The PDK used here is ASAP7 with modified .lib files: the timing, capacitance and power values were changed, while the .lef, .gds and wire RC files are unchanged. All results below are for the modified .lib, and differ from what the original PDK gives.

### src/rtl/uart_pkg.sv
// uart_pkg: shared types and constants for the UART transmit path.
// Optional feature macro UART_TX_PARITY_EN adds the PARITY state.
package uart_pkg;
  localparam int UART_DATA_W = 8;
  localparam logic UART_IDLE_LEVEL = 1'b1;
  typedef enum logic [2:0] {
    IDLE,
    START,
    DATA,
`ifdef UART_TX_PARITY_EN
    PARITY,
`endif
    STOP
  } uart_tx_state_t;
endpackage

### src/rtl/uart_baud_cnt.sv
// uart_baud_cnt: bit-period divider, pulses bit_done on the last clk of each bit.
// Ports: clk, rst (async, active-high), clr (restart the period), bit_done (one-cycle pulse).
module uart_baud_cnt #(
  parameter int CLKS_PER_BIT = 868
) (
  input  logic clk,
  input  logic rst,
  input  logic clr,
  output logic bit_done
);
  localparam int W = $clog2(CLKS_PER_BIT);
  localparam logic [W-1:0] LAST = W'(CLKS_PER_BIT - 1);
  logic [W-1:0] cnt;
  assign bit_done = cnt == LAST;
  // Wraps on its own so consecutive data bits share one running period.
  always_ff @(posedge clk or posedge rst)
    if (rst) cnt <= '0;
    else     cnt <= (clr | bit_done) ? '0 : cnt + 1'b1;
endmodule

### src/rtl/uart_tx.sv
// uart_tx: 8N1 (or 8E1 with UART_TX_PARITY_EN) serial transmitter, LSB first.
// Ports: clk, rst (async, active-high), tx_data/tx_valid/tx_ready byte handshake,
//        tx (registered serial line, idles high), tx_busy (= ~tx_ready).
// Macro UART_TX_PARITY_EN: insert an even-parity bit between data bit 7 and stop.
module uart_tx
  import uart_pkg::*;
#(
  parameter int CLKS_PER_BIT = 868
) (
  input  logic                   clk,
  input  logic                   rst,
  input  logic [UART_DATA_W-1:0] tx_data,
  input  logic                   tx_valid,
  output logic                   tx_ready,
  output logic                   tx,
  output logic                   tx_busy
);
  localparam int IDX_W = $clog2(UART_DATA_W);
  localparam logic [IDX_W-1:0] IDX_LAST = IDX_W'(UART_DATA_W - 1);
  uart_tx_state_t state, state_n;
  logic [UART_DATA_W-1:0] sr, sr_n;
  logic [IDX_W-1:0] idx, idx_n;
  logic tx_n, bit_done, clr;
`ifdef UART_TX_PARITY_EN
  logic par, par_n;
  // Parity is latched at capture since the shift register consumes the byte.
  assign par_n = (tx_ready & tx_valid) ? ^tx_data : par;
`endif
  assign tx_ready = state == IDLE;
  assign tx_busy  = ~tx_ready;
  // Hold the divider cleared while idle and restart it on every state change.
  assign clr = (state_n != state) | tx_ready;
  uart_baud_cnt #(.CLKS_PER_BIT(CLKS_PER_BIT)) u_baud (
    .clk(clk), .rst(rst), .clr(clr), .bit_done(bit_done)
  );
  always_comb begin
    state_n = state;
    sr_n    = sr;
    idx_n   = idx;
    unique case (state)
      IDLE: if (tx_valid) begin
        state_n = START;
        sr_n    = tx_data;
        idx_n   = '0;
      end
      START: if (bit_done) state_n = DATA;
      DATA: if (bit_done) begin
        sr_n  = sr >> 1;
        idx_n = idx + 1'b1;
`ifdef UART_TX_PARITY_EN
        if (idx == IDX_LAST) state_n = PARITY;
`else
        if (idx == IDX_LAST) state_n = STOP;
`endif
      end
`ifdef UART_TX_PARITY_EN
      PARITY: if (bit_done) state_n = STOP;
`endif
      STOP: if (bit_done) state_n = IDLE;
      default: state_n = IDLE;
    endcase
    // tx is registered from the next-state view so the line changes on the same edge as the state.
`ifdef UART_TX_PARITY_EN
    tx_n = state_n == START  ? 1'b0 :
           state_n == DATA   ? sr_n[0] :
           state_n == PARITY ? par_n : UART_IDLE_LEVEL;
`else
    tx_n = state_n == START ? 1'b0 :
           state_n == DATA  ? sr_n[0] : UART_IDLE_LEVEL;
`endif
  end
  always_ff @(posedge clk or posedge rst)
    if (rst) begin
      state <= IDLE;
      sr    <= '0;
      idx   <= '0;
      tx    <= UART_IDLE_LEVEL;
    end else begin
      state <= state_n;
      sr    <= sr_n;
      idx   <= idx_n;
      tx    <= tx_n;
    end
`ifdef UART_TX_PARITY_EN
  always_ff @(posedge clk or posedge rst)
    if (rst) par <= 1'b0;
    else     par <= par_n;
`endif
endmodule
### config.mk
export PLATFORM = asap7
export DESIGN_NAME = uart_tx
export DESIGN_NICKNAME = d
export VERILOG_FILES = /design/src/rtl/uart_pkg.sv /design/src/rtl/uart_baud_cnt.sv /design/src/rtl/uart_tx.sv
export SDC_FILE = /design/constraint.sdc
export NUM_CORES = 1
export LEC_CHECK = 0
export BUFFER_PORTS_ARGS = -buffer_cell BUFx2_ASAP7_75t_R
export CORE_UTILIZATION = 33
export CORNER = WC
export DETAILED_ROUTE_END_ITERATION = 8
export SYNTH_ARGS = -nofsm -noshare
export SYNTH_HDL_FRONTEND = slang
export SYNTH_SLANG_ARGS = --single-unit
export WC_NLDM_LIB_FILES = /design/modified/asap7sc7p5t_AO_RVT_SS_nldm_211120.lib /design/modified/asap7sc7p5t_INVBUF_RVT_SS_nldm_220122.lib /design/modified/asap7sc7p5t_OA_RVT_SS_nldm_211120.lib /design/modified/asap7sc7p5t_SIMPLE_RVT_SS_nldm_211120.lib /design/modified/asap7sc7p5t_SEQ_RVT_SS_nldm_220123.lib
### constraint.sdc
# times in ps, capacitances in fF
create_clock -name clk -period 1190 [get_ports clk]
set_input_delay 238 -clock clk [delete_from_list [all_inputs] [get_ports clk]]
set_output_delay 238 -clock clk [all_outputs]
set_load 3 [all_outputs]
### asap7_excerpts/config.mk
# Excerpt of asap7/config.mk
# The design's config.mk overrides what is set with ?=.
export DONT_USE_CELLS          = *x1p*_ASAP7* *xp*_ASAP7*
export DONT_USE_CELLS          += SDF* ICG*
export IO_PLACER_H             ?= M4
export IO_PLACER_V             ?= M5
export MIN_ROUTING_LAYER       ?= M2
export MIN_CLK_ROUTING_LAYER   ?= M4
export MAX_ROUTING_LAYER       ?= M7
### asap7_excerpts/tech.lef
# Excerpt of asap7/lef/asap7_tech_1x_201209.lef
LAYER M1
  TYPE ROUTING ;
  DIRECTION VERTICAL ;
  PITCH 0.036 ;
  WIDTH 0.018 ;
END M1
LAYER M2
  TYPE ROUTING ;
  DIRECTION HORIZONTAL ;
  WIDTH 0.018 ;
  PITCH 0.045 0.036 ;
END M2
LAYER M3
  TYPE ROUTING ;
  DIRECTION VERTICAL ;
  PITCH 0.036 ;
  WIDTH 0.018 ;
END M3
LAYER M4
  TYPE ROUTING ;
  DIRECTION HORIZONTAL ;
  PITCH 0.048 ;
  WIDTH 0.024 ;
END M4
LAYER M5
  TYPE ROUTING ;
  DIRECTION VERTICAL ;
  PITCH 0.048 ;
  WIDTH 0.024 ;
END M5
LAYER M6
  TYPE ROUTING ;
  DIRECTION HORIZONTAL ;
  PITCH 0.064 ;
  WIDTH 0.032 ;
END M6
LAYER M7
  TYPE ROUTING ;
  DIRECTION VERTICAL ;
  PITCH 0.064 ;
  WIDTH 0.032 ;
  TYPE ROUTING ;
  DIRECTION VERTICAL ;
END M7
# Excerpt of asap7/lef/asap7sc7p5t_28_R_1x_220121a.lef
SITE asap7sc7p5t
  CLASS CORE ;
  SIZE 0.054 BY 0.270 ;
END asap7sc7p5t
### asap7_excerpts/setRC.tcl
# Excerpt of asap7/setRC.tcl
# Resistance in kohm and capacitance in fF, per um of wire. Final timing uses extracted values instead.
set_layer_rc -layer M2 -resistance 4.62311E-02 -capacitance 1.84542E-01
set_layer_rc -layer M3 -resistance 3.63251E-02 -capacitance 1.53955E-01
set_layer_rc -layer M4 -resistance 2.03083E-02 -capacitance 1.89434E-01
set_layer_rc -layer M5 -resistance 1.93005E-02 -capacitance 1.71593E-01
set_layer_rc -layer M6 -resistance 1.18619E-02 -capacitance 1.76146E-01
set_layer_rc -layer M7 -resistance 1.25311E-02 -capacitance 1.47030E-01
set_wire_rc -signal -resistance 3.23151E-02 -capacitance 1.73323E-01
set_wire_rc -clock -resistance 5.13971E-02 -capacitance 1.44549E-01
### asap7_excerpts/modified/cells.lib
/* modified .lib (not the original values) */
/* An excerpt, not the whole library; the values are the modified ones that the flow read. Cells:
   for some kinds of gate, the type with the most total area after synthesis of the first run. It
   also covers part of the worst setup path after layout of the first run. Delay tables are given
   for some arcs of that path, cut to the rows and columns near its slews and loads. Further tables
   are examples, with their first few index points only. Units and nominal conditions, the same in
   each file, are given once. Other cells, attributes and tables are omitted. */
/* /design/modified/asap7sc7p5t_AO_RVT_SS_nldm_211120.lib (modified) */
library (asap7sc7p5t_AO_RVT_SS_nldm_211120) {
  delay_model : table_lookup;
  capacitive_load_unit (1,ff);
  leakage_power_unit : "1pW";
  time_unit : "1ps";
  voltage_unit : "1V";
  nom_voltage : 0.63;
  lu_table_template (delay_template_7x7_x1) {
    variable_1 : input_net_transition;
    variable_2 : total_output_net_capacitance;
  }
  power_lut_template (power_template_7x7_x1) {
    variable_1 : input_transition_time;
    variable_2 : total_output_net_capacitance;
  }
  cell (AO21x1_ASAP7_75t_R) {
    area : 0.08748;
    leakage_power () {
      value : 2489.09;
    }
    pin (Y) {
      direction : output;
      function : "(A1 * A2) + (B)";
      max_capacitance : 46.08;
      timing () {
        related_pin : "A1";
        timing_sense : positive_unate;
        timing_type : combinational;
        cell_rise (delay_template_7x7_x1) {
          index_1 ("5, 10");
          index_2 ("0.72, 1.44, 2.88");
          values ( \
            "36.5503, 44.3279, 58.6574", \
            "38.4207, 46.203, 60.5304" \
          );
        }
      }
      internal_power () {
        related_pin : "B";
        when : "(!A1 * !A2)";
        rise_power (power_template_7x7_x1) {
          index_1 ("5, 10");
          index_2 ("0.72, 1.44");
          values ( \
            "0.0602742, 0.0622515", \
            "0.0585283, 0.060582" \
          );
        }
      }
    }
    pin (A1) {
      direction : input;
      capacitance : 0.391025;
    }
    pin (A2) {
      direction : input;
      capacitance : 0.401472;
    }
    pin (B) {
      direction : input;
      capacitance : 0.402147;
    }
  }
}
/* /design/modified/asap7sc7p5t_INVBUF_RVT_SS_nldm_220122.lib (modified) */
library (asap7sc7p5t_INVBUF_RVT_SS_nldm_211120) {
  lu_table_template (delay_template_7x7_x1) {
    variable_1 : input_net_transition;
    variable_2 : total_output_net_capacitance;
  }
  power_lut_template (power_template_7x7_x1) {
    variable_1 : input_transition_time;
    variable_2 : total_output_net_capacitance;
  }
  cell (BUFx2_ASAP7_75t_R) {
    area : 0.0729;
    leakage_power () {
      value : 2677.98;
    }
    pin (Y) {
      direction : output;
      function : "A";
      max_capacitance : 92.16;
      timing () {
        related_pin : "A";
        timing_sense : positive_unate;
        timing_type : combinational;
        cell_fall (delay_template_7x7_x1) {
          index_1 ("20, 40, 80, 160");
          index_2 ("2.88, 5.76, 11.52");
          values ( \
            "54.9062, 66.4405, 87.6134", \
            "65.1824, 76.6709, 97.6242", \
            "81.8345, 93.765, 115.053", \
            "103.794, 116.35, 138.186" \
          );
        }
      }
    }
    pin (A) {
      direction : input;
      capacitance : 0.379875;
    }
  }
  cell (INVx1_ASAP7_75t_R) {
    area : 0.04374;
    leakage_power () {
      value : 1279.96;
    }
    pin (Y) {
      direction : output;
      function : "!A";
      max_capacitance : 46.08;
      timing () {
        related_pin : "A";
        timing_sense : negative_unate;
        timing_type : combinational;
        cell_fall (delay_template_7x7_x1) {
          index_1 ("40, 80, 160");
          index_2 ("1.44, 2.88, 5.76, 11.52");
          values ( \
            "20.2388, 27.4548, 39.4504, 63.3203", \
            "27.7392, 37.8639, 52.7558, 76.8485", \
            "37.728, 51.6795, 72.8181, 103.024" \
          );
        }
      }
      internal_power () {
        related_pin : "A";
        rise_power (power_template_7x7_x1) {
          index_1 ("5, 10");
          index_2 ("0.72, 1.44");
          values ( \
            "0.0901257, 0.091517", \
            "0.0875493, 0.0895325" \
          );
        }
      }
    }
    pin (A) {
      direction : input;
      capacitance : 0.428287;
    }
  }
}
/* /design/modified/asap7sc7p5t_OA_RVT_SS_nldm_211120.lib (modified) */
library (asap7sc7p5t_OA_RVT_SS_nldm_211120) {
  lu_table_template (delay_template_7x7_x1) {
    variable_1 : input_net_transition;
    variable_2 : total_output_net_capacitance;
  }
  cell (OA22x2_ASAP7_75t_R) {
    area : 0.1458;
    leakage_power () {
      value : 2658.09;
    }
    pin (Y) {
      direction : output;
      function : "(A1 * B1) + (A1 * B2) + (A2 * B1) + (A2 * B2)";
      max_capacitance : 92.16;
      timing () {
        related_pin : "A1";
        timing_sense : positive_unate;
        timing_type : combinational;
        cell_rise (delay_template_7x7_x1) {
          index_1 ("5, 10");
          index_2 ("1.44, 2.88");
          values ( \
            "31.2825, 37.0542", \
            "32.8034, 38.5975" \
          );
        }
      }
    }
    pin (A1) {
      direction : input;
      capacitance : 0.414517;
    }
    pin (A2) {
      direction : input;
      capacitance : 0.4458;
    }
    pin (B1) {
      direction : input;
      capacitance : 0.377815;
    }
    pin (B2) {
      direction : input;
      capacitance : 0.420939;
    }
  }
}
/* /design/modified/asap7sc7p5t_SIMPLE_RVT_SS_nldm_211120.lib (modified) */
library (asap7sc7p5t_SIMPLE_RVT_SS_nldm_211120) {
  lu_table_template (delay_template_7x7_x1) {
    variable_1 : input_net_transition;
    variable_2 : total_output_net_capacitance;
  }
  cell (AND3x1_ASAP7_75t_R) {
    area : 0.08748;
    leakage_power () {
      value : 2955.29;
    }
    pin (Y) {
      direction : output;
      function : "(A * B * C)";
      max_capacitance : 46.08;
      timing () {
        related_pin : "A";
        timing_sense : positive_unate;
        timing_type : combinational;
        cell_rise (delay_template_7x7_x1) {
          index_1 ("5, 10");
          index_2 ("0.72, 1.44");
          values ( \
            "40.4537, 47.8129", \
            "41.9808, 49.2965" \
          );
        }
      }
    }
    pin (A) {
      direction : input;
      capacitance : 0.449908;
    }
    pin (B) {
      direction : input;
      capacitance : 0.419129;
    }
    pin (C) {
      direction : input;
      capacitance : 0.418481;
    }
  }
  cell (NAND2x1_ASAP7_75t_R) {
    area : 0.08748;
    leakage_power () {
      value : 1968.41;
    }
    pin (Y) {
      direction : output;
      function : "(!A) + (!B)";
      max_capacitance : 46.08;
    }
    pin (A) {
      direction : input;
      capacitance : 0.832409;
    }
    pin (B) {
      direction : input;
      capacitance : 0.832;
    }
  }
  cell (NAND2x2_ASAP7_75t_R) {
    area : 0.1458;
    pin (Y) {
      direction : output;
      function : "(!A) + (!B)";
      max_capacitance : 92.16;
      timing () {
        related_pin : "A";
        timing_sense : negative_unate;
        timing_type : combinational;
        cell_rise (delay_template_7x7_x1) {
          index_1 ("80, 160, 320");
          index_2 ("1.44, 2.88");
          values ( \
            "57.4877, 69.5693", \
            "78.2, 94.657", \
            "107.139, 128.967" \
          );
        }
      }
    }
    pin (A) {
      direction : input;
      capacitance : 1.6121;
    }
    pin (B) {
      direction : input;
      capacitance : 1.71985;
    }
  }
  cell (NOR2x1_ASAP7_75t_R) {
    area : 0.08748;
    leakage_power () {
      value : 2285.78;
    }
    pin (Y) {
      direction : output;
      function : "(!A * !B)";
      max_capacitance : 46.08;
      timing () {
        related_pin : "A";
        timing_sense : negative_unate;
        timing_type : combinational;
        cell_rise (delay_template_7x7_x1) {
          index_1 ("5, 10");
          index_2 ("0.72, 1.44");
          values ( \
            "16.7336, 22.3138", \
            "18.6922, 24.3137" \
          );
        }
      }
    }
    pin (A) {
      direction : input;
      capacitance : 0.874391;
    }
    pin (B) {
      direction : input;
      capacitance : 0.888758;
    }
  }
  cell (OR2x2_ASAP7_75t_R) {
    area : 0.08748;
    leakage_power () {
      value : 2399.82;
    }
    pin (Y) {
      direction : output;
      function : "(A) + (B)";
      max_capacitance : 92.16;
      timing () {
        related_pin : "A";
        timing_sense : positive_unate;
        timing_type : combinational;
        cell_rise (delay_template_7x7_x1) {
          index_1 ("5, 10");
          index_2 ("1.44, 2.88, 5.76");
          values ( \
            "26.2397, 31.577, 41.2373", \
            "28.1338, 33.4662, 43.1568" \
          );
        }
      }
    }
    pin (A) {
      direction : input;
      capacitance : 0.430461;
    }
    pin (B) {
      direction : input;
      capacitance : 0.443007;
    }
  }
  cell (TIEHIx1_ASAP7_75t_R) {
    area : 0.04374;
    leakage_power () {
      value : 2.2909;
    }
    pin (H) {
      direction : output;
      function : "1";
    }
  }
  cell (XOR2x2_ASAP7_75t_R) {
    area : 0.16038;
    leakage_power () {
      value : 4937.3;
    }
    pin (Y) {
      direction : output;
      function : "(A * !B) + (!A * B)";
      max_capacitance : 92.16;
      timing () {
        related_pin : "A";
        timing_sense : positive_unate;
        timing_type : combinational;
        when : "!B";
        cell_rise (delay_template_7x7_x1) {
          index_1 ("5, 10, 20");
          index_2 ("1.44, 2.88");
          values ( \
            "31.4247, 37.2331", \
            "32.8103, 38.6063", \
            "35.1973, 40.9931" \
          );
        }
      }
    }
    pin (A) {
      direction : input;
      capacitance : 0.940453;
    }
    pin (B) {
      direction : input;
      capacitance : 1.00028;
    }
  }
}
/* /design/modified/asap7sc7p5t_SEQ_RVT_SS_nldm_220123.lib (modified) */
library (asap7sc7p5t_SEQ_RVT_SS_nldm_220123) {
  lu_table_template (delay_template_7x7) {
    variable_1 : input_net_transition;
    variable_2 : total_output_net_capacitance;
  }
  power_lut_template (passive_power_template_7x1) {
    variable_1 : input_transition_time;
  }
  cell (DFFASRHQNx1_ASAP7_75t_R) {
    area : 0.37908;
    leakage_power () {
      value : 3844.21;
    }
    pin (QN) {
      direction : output;
      function : "IQN";
      max_capacitance : 46.08;
      timing () {
        related_pin : "CLK";
        timing_sense : non_unate;
        timing_type : rising_edge;
        cell_fall (delay_template_7x7) {
          index_1 ("20, 40, 80, 160");
          index_2 ("1.44, 2.88, 5.76");
          values ( \
            "118.085, 135.697, 161.173", \
            "126.646, 144.27, 169.729", \
            "140.351, 157.976, 183.46", \
            "159.775, 177.394, 202.883" \
          );
        }
      }
    }
    pin (CLK) {
      direction : input;
      capacitance : 0.355865;
      internal_power () {
        when : "(!D * !RESETN * !SETN * !QN)";
        rise_power (passive_power_template_7x1) {
          index_1 ("5, 10, 20");
          values ( \
            "0.148588, 0.147487, 0.145744" \
          );
        }
      }
    }
    pin (D) {
      direction : input;
      capacitance : 0.432805;
    }
    pin (RESETN) {
      direction : input;
      capacitance : 0.5773;
    }
    pin (SETN) {
      direction : input;
      capacitance : 0.841656;
    }
    ff (IQN,IQNN) {
      clear : "!SETN";
      clocked_on : "CLK";
      next_state : "!D";
      preset : "!RESETN";
    }
  }
}
# results with the modified .lib
Word-level counts from Yosys, hierarchy flattened. Index checks and enable logic that the tools add are counted.

Bits in registers: 25. Output and inout bits: 3.

Add/sub/neg operators: 2. Equal/unequal tests: 10. Mux-type cells: 15. Bitwise logic cells: 3. Reduce and logical (&&, ||, !) cells: 3.

Operator list (count): $mux 3 (7); $mux 8 (2); $pmux 8 s2 (1); $pmux 3 s4 (1); $add 10x1->10 const B (1); $eq 10x10->1 const B (1); $mux 10 (1); $eq 3x2->1 const B (3); $eq 3x1->1 const B (2); $pmux 3 s2 (1); $add 3x1->3 const B (1); $eq 3x3->1 const B (1); $logic_not 3->1 (1); $ne 3x3->1 (1); $reduce_and 3->1 (1); $mux 1 (2); $ne 2x1->1 const B (1); $ne 2x2->1 const B (1); $or 1x1->1 (2); $reduce_bool 2->1 (1); $not 1->1 (1).

Logic depth before layout (Yosys ltp). Gate-level depths: netlist of the first run.

Word-level depth: 8. Gate-level depth with buffers: 8. Mapped depth without buffers: 5.

Hierarchy. From an unflattened synthesis of the first run, not the netlist that was laid out.

Cell total of the unflattened synthesis: 125. Area total of the unflattened synthesis: 18.473 µm².

Modules (own cells, without submodules): uart_tx (instances 1, cells each 79, area each 11.241 µm², sequential area each 5.307 µm²); uart_baud_cnt (instances 1, cells each 46, area each 7.232 µm², sequential area each 3.791 µm²).

Worst setup path after synthesis of the first run. OpenSTA, ideal clock, no wires.

Path type: register -> register. Start point: reg u_baud.cnt[0]. End point: reg tx. Setup time: 41.5 ps. Arrival: 493.1 ps. Data required time: 1148.5 ps. Slack: 655.4 ps. Cell stages (with the launch flop): 9. Buffers on the path: 3. Clock period less this slack: 534.6 ps. Cell sequence: DFFASRHQNx1 BUFx6f NOR2x1 AND5x2 AND3x4 AO221x1 BUFx6f OA21x2 BUFx6f.

Elaborated cells on any way between the ends: 11. Those cells by class: 3 x eq/ne; 8 x mux.

RTL lines: start, declared (line uart_baud_cnt.sv:13) `logic [W-1:0] cnt;`; start signal, assigned (line uart_baud_cnt.sv:18) `else cnt <= (clr | bit_done) ? '0 : cnt + 1'b1;`; $eq 10x10->1 (line uart_baud_cnt.sv:14) `assign bit_done = cnt == LAST;`; $mux 8 (line uart_tx.sv:47) `DATA: if (bit_done) begin`; $pmux 8 s2 (line uart_tx.sv:40) `unique case (state)`; net sr_n[0] (line uart_tx.sv:21) `logic [UART_DATA_W-1:0] sr, sr_n;`; $mux 1 (line uart_tx.sv:69) `state_n == DATA ? sr_n[0] : UART_IDLE_LEVEL;`; $mux 1 (line uart_tx.sv:68) `tx_n = state_n == START ? 1'b0 :`; net tx_n (line uart_tx.sv:23) `logic tx_n, bit_done, clr;`; end signal, assigned (line uart_tx.sv:82) `tx <= tx_n;`; end, declared (line uart_tx.sv:15) `output logic tx,`.

The timed path passes the listed nets, and every way through them passes these cells. The select of a mux whose other input is x is not followed. A chain may end at the register's enable or synchronous reset.

Worst setup path in the final report of the first run.
Start point: reg state[0]. End point: out tx_ready.

Word-level cells in the longest chain between the ends: 1.

RTL lines: start, declared (line uart_tx.sv:20) `uart_tx_state_t state, state_n;`; start signal, assigned (line uart_tx.sv:79) `state <= state_n;`; $logic_not 3->1 (line uart_tx.sv:29) `assign tx_ready = state == IDLE;`; end, declared (line uart_tx.sv:14) `output logic tx_ready,`.

No other way between the ends.

Use of the excerpt's cells after synthesis of the first run.
Cells by type: DFFASRHQNx1 (count 24, area of all instances 9.098 µm²); AO21x1 (count 11, area of all instances 0.962 µm²); INVx1 (count 21, area of all instances 0.919 µm²); AND3x1 (count 9, area of all instances 0.787 µm²); NAND2x1 (count 8, area of all instances 0.700 µm²); OR2x2 (count 7, area of all instances 0.612 µm²); BUFx2 (count 8, area of all instances 0.583 µm²); NOR2x1 (count 4, area of all instances 0.350 µm²); XOR2x2 (count 2, area of all instances 0.321 µm²); OA22x2 (count 2, area of all instances 0.292 µm²); NAND2x2 (count 1, area of all instances 0.146 µm²); TIEHIx1 (count 1, area of all instances 0.044 µm²); other types (15) (count 38, area of all instances 4.432 µm²); total (count 136, area of all instances 19.246 µm²).

Slew, load and delay along the final worst setup path of the first run. Loads are pin plus wire capacitance. Wire resistance can move a delay away from a plain table lookup.

Path type: register -> output. Launch clock arrival: 98.6 ps.

Arc by arc: DFFASRHQNx1 (timing arc CLK to QN, transitions rise to fall, input wire delay 0.0 ps, input slew 72.0 ps, fanout 6, load 4.10 fF, arc delay 165.9 ps); NAND2x2 (timing arc A to Y, transitions fall to rise, input wire delay 0.4 ps, input slew 91.9 ps, fanout 5, load 2.53 fF, arc delay 70.2 ps); INVx1 (timing arc A to Y, transitions rise to fall, input wire delay 0.2 ps, input slew 75.5 ps, fanout 9, load 4.56 fF, arc delay 44.9 ps); BUFx2 (timing arc A to Y, transitions fall to fall, input wire delay 0.5 ps, input slew 54.7 ps, fanout 1, load 3.16 fF, arc delay 72.3 ps).

Arrival: 453.3 ps. Data required time: 952.0 ps. Slack: 498.7 ps.

# results with the modified .lib
==> results of run 1 <==
## worst register-to-register path, delay by kind of cell, from the launching register on
family	cells	stage delay [ps]
compound gates	2	127
flops	1	155
simple gates	3	231
## power by group through the flow
stage	Clock, mW	Sequential (mW)	Combinational [mW]
global route	0.00714	0.0171	0.0110
CTS	0.00672	0.0168	0.0104
finish	0.00639	0.0167	0.0103
floorplan	0	0.0163	0.0116
global placement	0	0.0171	0.0101
detailed placement	0	0.0171	0.0103
## area by class of cell
type                    instances  area [sq um]  area share
tie cells                      24          1.05      0.0482
multi-input cells              76          7.84       0.360
well taps                      54          1.57      0.0722
inverters                      21         0.919      0.0421
repair buffers                 14          1.09      0.0502
flip-flops and latches         24          9.10       0.417
clock buffers                   3         0.219      0.0100
## worst paths after layout
kind,startpoint,slack [ps],endpoint,cells past startpoint
max,state[0],499,tx_ready,3
min,sr[2],124,sr[2],2
max reg2reg,u_baud.cnt[3],683,sr[5],5
min reg2reg,sr[2],124,sr[2],2
max in group asynchronous,rst,958,tx,3
min in group asynchronous,rst,163,sr[7],3
## flip-flops by register name, summed over array words and instances (netlist names)
| register | flops |
|---|---|
| u_baud.cnt | 10 |
| tx | 1 |
| sr | 8 |
| idx | 3 |
| state | 2 |
## cell families (layout without fill, tap and decap cells)
kind of cell | Yosys count | in the layout | synth area share
AND/OR/NAND/NOR | 49 | 49 | 0.252
buffers and inverters | 35 | 38 | 0.117
AO/OA/AOI/OAI | 25 | 25 | 0.139
flip-flops | 24 | 24 | 0.473
XOR/XNOR | 2 | 2 | 0.0167
other | 1 | 24 | 0.00227
## synth_stat cells (2+ instances only)
| master | count |
|---|---|
| XOR2x2_ASAP7_75t_R | 2 |
| AO21x1_ASAP7_75t_R | 11 |
| OR2x2_ASAP7_75t_R | 7 |
| OR4x1_ASAP7_75t_R | 3 |
| BUFx6f_ASAP7_75t_R | 4 |
| BUFx3_ASAP7_75t_R | 2 |
| BUFx2_ASAP7_75t_R | 8 |
| NAND2x1_ASAP7_75t_R | 8 |
| OA21x2_ASAP7_75t_R | 2 |
| OR3x1_ASAP7_75t_R | 4 |
| OA22x2_ASAP7_75t_R | 2 |
| AO32x1_ASAP7_75t_R | 7 |
| AND3x1_ASAP7_75t_R | 9 |
| NOR2x1_ASAP7_75t_R | 4 |
| OR5x1_ASAP7_75t_R | 2 |
| DFFASRHQNx1_ASAP7_75t_R | 24 |
| AND2x2_ASAP7_75t_R | 6 |
| AND5x1_ASAP7_75t_R | 2 |
| INVx1_ASAP7_75t_R | 21 |
## stage by stage
step                worst slack, ps  cell area, sq um  instances  power, mW
floorplan                       655              20.3        159     0.0279
global placement                632              21.6        213     0.0272
detailed placement              626              21.6        213     0.0274
CTS                             493              21.8        216     0.0339
global route                    473              21.8        216     0.0353
finish                          499              21.8        216     0.0335
## per-layer routing
| metal | part of all wire | GRT usage |
|---|---|---|
| M7 | 0 | 0 |
| M6 | 0 | 0 |
| M5 | 0.025 | 0.00993 |
| M4 | 0.10 | 0.0222 |
| M3 | 0.50 | 0.0936 |
| M2 | 0.37 | 0.0928 |
==> results summary, run 1 <==
The run finished with clean final reports. Setup total negative slack on the finished layout was measured at 0 ps. The number of nets at the end of the flow is 175. After global routing the overflow that remains totals 0. The final-report max-slew violation count came out at 0. The area of the mapped netlist came out at 19.2 sq um. For this design, the sink count on the clock tree is 24. The cell type of the slowest stage on the worst timing path is DFFASRHQNx1_ASAP7_75t_R. The internal portion of the total power is 0.0204 mW. The wire length of the first global-routing pass came out at 527 um.

Entering global routing, the biggest net connects 25 pins. The count of endpoints failing setup in the final report is 0. The average wire length per cell after detail routing came out at 1.47 um. The vertical extent of the die came out at 9.64 um. The type of the worst setup path is flip-flop to output pin. The starting density of the core came out at 0.349. The slew at the pin closest to its max-slew limit came out at 129 ps. The share of layout cells above drive strength 1 came out at 0.241.

The sum of M4 wire segment lengths after detailed routing came out at 33 um. The number of gates resized after CTS is 0. Data arrives at the worst endpoint at 453 ps.

The time the worst path needs with I/O delays and setup is 691 ps. Across every metal layer, demand over resource in global routing totals 0.0449. The area growth from synthesis to layout came out at 13.3%.

The worst-case IR drop observed on VDD is 0.323 mV. The count of input and output buffers is 13. The number of antenna diodes in the final layout is 0. The insertion delay to the later sink of the worst-skew pair came out at 101 ps. The number of buffers between clock root and the deepest sink came out at 2. The worst setup path is launched from a flip-flop. The area of the core region is 55.1 sq um. The root buffer cell is BUFx2_ASAP7_75t_R. Data on the critical path is required at its endpoint by 952 ps. The first detailed-routing pass ran for 3 iterations. Setup repair after global routing left no endpoint under its margin.

The critical path goes through NAND2x2, INVx1, BUFx2. The highest net fanout along the worst path came out at 9. The placement row count is 27. Across the run, the number of max-cap violations was 0. The via count of the routed design came out at 1270. The sum of net half-perimeters after detailed placement is 240 um. The kind of cell adding the most delay to the critical path is flip-flops. The final core utilization came out at 0.396. The number of global-route vias before repair is 1199. The portion of the post-synthesis area used by sequential elements is 0.473. The largest area contributor in the netlist is DFFASRHQNx1_ASAP7_75t_R.

The ratio of routed vias to standard cells is 5.88. The number of cells produced by synthesis came out at 136. The number of warnings printed during yosys synthesis is 1. In this run the number of H-tree levels came out at 1.

Of the available clock period, the critical path in the final layout requires 0.581. The count of state elements after synthesis is 24. The filler cells instantiated in the layout total 276.

For this design, the CTS-stage hold fixing added 0 buffers. The routability congestion estimate from global placement is 0.565. In this design, the stage delay of the slowest critical-path cell is 166 ps. TritonCTS built the clock tree. The die width came out at 9.64 um.

The share of total power consumed by net switching came out at 0.382. The post-CTS setup buffer count is 0. The number of design-rule violations left by the first detailed-router iteration came out at 37. The fraction of post-synthesis cell area in the top cell type by area came out at 0.473. The die covers 92.9 sq um. The number of different library cells used by synthesis comes to 27. The wire length after detailed routing came out at 317 um. The share of power burned in registers came out at 0.500. After synthesis, the cell types taking the most area are DFFASRHQNx1_ASAP7_75t_R, AO21x1_ASAP7_75t_R, INVx1_ASAP7_75t_R, AO32x1_ASAP7_75t_R, AND3x1_ASAP7_75t_R.

The mean instance size in the synthesized netlist is 0.142 sq um. The number of nets with antenna violations after routing is 0. The total leakage power is 275 nW. For this run, the leading register cell type out of synthesis is DFFASRHQNx1_ASAP7_75t_R.

The net switching power came out at 0.0128 mW. The clock group share of total power is 0.191. The number of ports placed on the die boundary came out at 14. The fmax is 1450 MHz. The worst max-slew margin expressed relative to the limit came out at 0.596. The proportion of synthesized flip-flops having asynchronous set or reset came out at 1.00.

Wire segments on M3 add up to 158 um in the final route. The worst-case clock skew is 9.30 ps. The worst setup path is captured at an output pin. In the final routing, the length of wire on M2 measures 117 um. Power spread over the standard cell area amounts to 1540 nW/um^2.

Leaving out fill and tap cells, the most frequent cells in the layout are DFFASRHQNx1_ASAP7_75t_R, TIEHIx1_ASAP7_75t_R, INVx1_ASAP7_75t_R. The worst hold path belongs to the class flip-flop to flip-flop. The final worst hold slack is 124 ps.

The combinational group share of total power came out at 0.309. The total clock buffers created by CTS is 3. The number of buffer and inverter stages on the critical path came out at 2.

The DRC violation count after routing came out at 0. After clock tree synthesis, the clock-pin slew on the worst setup and hold paths is 75 ps. The final-report hold violation count came out at 0.
No activity file was read; power rests on OpenSTA's default activity.
==> inputs of run 2 (changes only) <==
--- a/config.mk
+++ b/config.mk
@@ -5,6 +5,7 @@
 export SDC_FILE = /design/constraint.sdc
 export NUM_CORES = 1
 export LEC_CHECK = 0
+export ABC_AREA = 1
 export BUFFER_PORTS_ARGS = -buffer_cell BUFx2_ASAP7_75t_R
 export CORE_UTILIZATION = 33
 export CORNER = WC
==> constraint.sdc (replaced) <==
# times in ps, capacitances in fF
create_clock -name clk -period 650 [get_ports clk]
set_input_delay 130 -clock clk [delete_from_list [all_inputs] [get_ports clk]]
set_output_delay 130 -clock clk [all_outputs]
set_load 3 [all_outputs]
# results with the modified .lib
==> run 2 against run 1 <==
Effect of this change:
- clock skew down 0.29 ps
- critical path depth rose by 5
- clock-buffer cell count stayed put
- die area rose by 0.48%
- routed wire length down 10%
- register-to-register slack got worse by 570 ps
- power shrank 1.7%
- core utilization up 0.70 points
- largest cell class unchanged
- critical path type is now flip-flop to flip-flop
- cell area rose by 6.3%
==> results summary, run 2 <==
The run finished with clean final reports. The count of state elements after synthesis is 24. The worst max-slew margin expressed relative to the limit came out at 0.521.

The slew at the pin closest to its max-slew limit came out at 153 ps. The number of nets at the end of the flow came out at 194. The wire length after detailed routing is 284 um. In the synthesized netlist the dominant register cell turns out to be DFFASRHQNx1_ASAP7_75t_R. The count of endpoints failing setup in the final report is 0. The portion of the post-synthesis area used by sequential elements came out at 0.470.

The worst register-to-register path has a depth of 8. The required time at the worst-slack endpoint is 728 ps. The number of buffer and inverter stages on the critical path is 2.

The cell depth of the worst setup path came out at 8. The number of gates resized after CTS came out at 0. The area of the core region came out at 57.6 sq um. The area share of xor/xnor cells in the synthesized design came out at 0.

INVx1_ASAP7_75t_R is the most common cell in the netlist. The tree is rooted in a BUFx2_ASAP7_75t_R. For this run, the number of Yosys warnings is 1. The count of nets left with antenna violations once routing finished came out at 0. After synthesis, the most frequently instantiated cells are INVx1_ASAP7_75t_R, DFFASRHQNx1_ASAP7_75t_R, OAI21x1_ASAP7_75t_R.

Leaving out fill and tap cells, the most frequent cells in the layout are INVx1_ASAP7_75t_R, DFFASRHQNx1_ASAP7_75t_R, TIEHIx1_ASAP7_75t_R. The die width is 9.66 um. The highest net fanout along the worst path is 10. The final-report max-slew violation count is 0. The kind of cell adding the most delay to the critical path is simple AND/OR/NAND/NOR gates.

The mean instance size in the synthesized netlist is 0.135 sq um. The final total negative setup slack is 0 ps. The largest family of logic cells by synthesized area is simple AND/OR/NAND/NOR gates. The largest registers in the layout are u_baud.cnt x10, sr x8, idx x3. Setup repair after global routing left no endpoint under its margin. The area growth from synthesis to layout came out at 19.7%. At the end of routability-driven placement, the weighted congestion stood at 0.521.

The die area came out at 93.3 sq um. For this design, the sink count on the clock tree is 24. The longest individual stage delay on the worst path is 153 ps.

The worst vdd rail ir drop came out at 0.472 mV. The worst-case clock skew came out at 9.00 ps. By startpoint and endpoint, the worst setup path is classified as flip-flop to flip-flop. The largest net degree at the start of global routing came out at 15.

The final worst hold slack came out at 32.0 ps. For the worst setup path, the data arrival time is 616 ps. The area fraction in compound gates after synthesis came out at 0.195. TritonCTS built the clock tree. The worst setup path is captured at a flip-flop. The average wire length per cell after detail routing came out at 1.19 um. Power spread over the standard cell area amounts to 1420 nW/um^2. STA classifies the critical path startpoint as a flip-flop. The max-cap violation count came out at 0. Of the available clock period, the critical path in the final layout requires 0.827. The number of ports placed on the die boundary came out at 14.

The register bank with the most flops is u_baud.cnt. The analysis attributes to cell leakage a power of 327 nW. The number of diodes came out at 0. The fmax came out at 1860 MHz. The number of flip-flops in the largest register is 10. In the post-synthesis netlist, the biggest area contributors are DFFASRHQNx1_ASAP7_75t_R, OAI21x1_ASAP7_75t_R, INVx1_ASAP7_75t_R, OAI22x1_ASAP7_75t_R, AND3x1_ASAP7_75t_R.

Across every metal layer, demand over resource in global routing totals 0.0421. Traced cell by cell, the critical path runs through NOR2x1, NAND2x2, NOR3x2, INVx1, OAI21x1, NAND2x1, OAI21x1, INVx1. Buffers inserted to repair hold after CTS numbered 0. The count of input and output buffers came out at 13.

The number of global-route vias before repair was 1186. In this run the core area contains 28 standard-cell rows. The library cell used most frequently in the layout, excluding fill and tap cells, is INVx1_ASAP7_75t_R. The number of search-and-repair iterations in the first detailed-routing pass came out at 3. The number of buffers between clock root and the deepest sink came out at 2. The number of distinct standard cells referenced by the synthesized netlist came out at 23. The post-CTS setup buffer count came out at 0.

The insertion delay to the later sink of the worst-skew pair is 103 ps. The DRC violation count after routing came out at 0. The share of layout cells above drive strength 1 came out at 0.154. The die is 9.66 um tall.

The area of the mapped netlist came out at 19.4 sq um. The worst hold path belongs to the class primary input to asynchronous set/reset pin. The first global-routing pass estimated 499 um of wire. The synthesized-area fraction occupied by and/or/nand/nor cells is 0.228. The H-tree depth is 1. The worst path in the final design needs a cycle of 538 ps, including I/O delays and setup. The arithmetic-cell share of the synthesized area counting full adders, half adders and majority gates is 0. The number of cells produced by synthesis came out at 143. The via count of the routed design is 1241.

The number of design-rule violations left by the first detailed-router iteration is 38. The clock-pin slew reported for the worst setup and hold paths after clock tree synthesis came out at 84 ps. The completed layout was analyzed and its total power is 0.0329 mW. The final-report hold violation count is 0.

The ratio of routed vias to standard cells came out at 5.21. The total congestion overflow after global routing is 0. The sum of net half-perimeters after detailed placement is 230 um. Among all stages on the critical path, the largest delay is contributed by DFFASRHQNx1_ASAP7_75t_R. The fraction of post-synthesis cell area in the top cell type by area is 0.470. The largest area contributor in the netlist is DFFASRHQNx1_ASAP7_75t_R. The proportion of synthesized flip-flops having asynchronous set or reset came out at 1.00. The total clock buffers created by CTS came out at 3. The initial utilization of the core area, before any placement, comes to 0.336.
==> run 2: cell count changes in the layout (fill, tap and decap cells not counted), sizes merged, moves of 3 or more <==
| cell | delta |
|---|---|
| NOR2 | +6 |
| INV | +20 |
| AO21 | -9 |
| OAI21 | +18 |
| OR2 | -5 |
| AND5 | -3 |
| AO32 | -7 |
| AND2 | -5 |
| OR3 | +4 |
| OAI22 | +7 |
==> run 2: kinds of logic after synthesis <==
| group | Yosys count |
|---|---|
| buffers and inverters | 42 |
| DFF | 24 |
| AOI/OAI and AO/OA | 31 |
| other | 1 |
| and+or+nand+nor | 45 |
==> run 2: cell type report <==
cell class,instances,area [sq um]
multi-input cells,76,8.19
fillers,314,34.4
clock inverters,1,0.0875
repair buffers,14,1.09
tie cells,24,1.05
flip-flops and latches,24,9.10
inverters,40,1.79
well taps,56,1.63
clock buffers,3,0.219
==> run 2: metrics by stage <==
step                setup slack, ps  instances  instance area (sq um)   util
finish                          112        238                   23.2  0.402
global route                   86.9        238                   23.2  0.402
detailed placement              121        234                   22.9  0.397
CTS                             110        238                   23.2  0.402
floorplan                       158        166                   20.4      -
global placement                135        234                   22.9  0.397
==> run 2: worst paths after layout <==
path	start	to	slack, ps
setup reg to reg	u_baud.cnt[5]	idx[0]	112
min in group clk	tx_data[7]	sr[7]	35
max in group asynchronous	rst	u_baud.cnt[0]	487
hold / removal	rst	u_baud.cnt[9]	32
setup / recovery	u_baud.cnt[5]	idx[0]	112
hold reg to reg	sr[0]	sr[0]	91
==> run 2: per-layer routing <==
layer  wire length (um)  GRT usage  vias up
M7                    0          0        -
M5                   12     0.0184        0
M3                  137     0.0807       40
M6                    0          0        0
M1                    -          -      500
M2                  120      0.101      686
M4                   13    0.00499       15
==> run 2: report_power, final <==
part	internal [mW]	switching, mW	leakage, nW
combinational	0.000825	0.00161	264
clock	0.00424	0.00919	6.58
sequential	0.0167	0	56.5
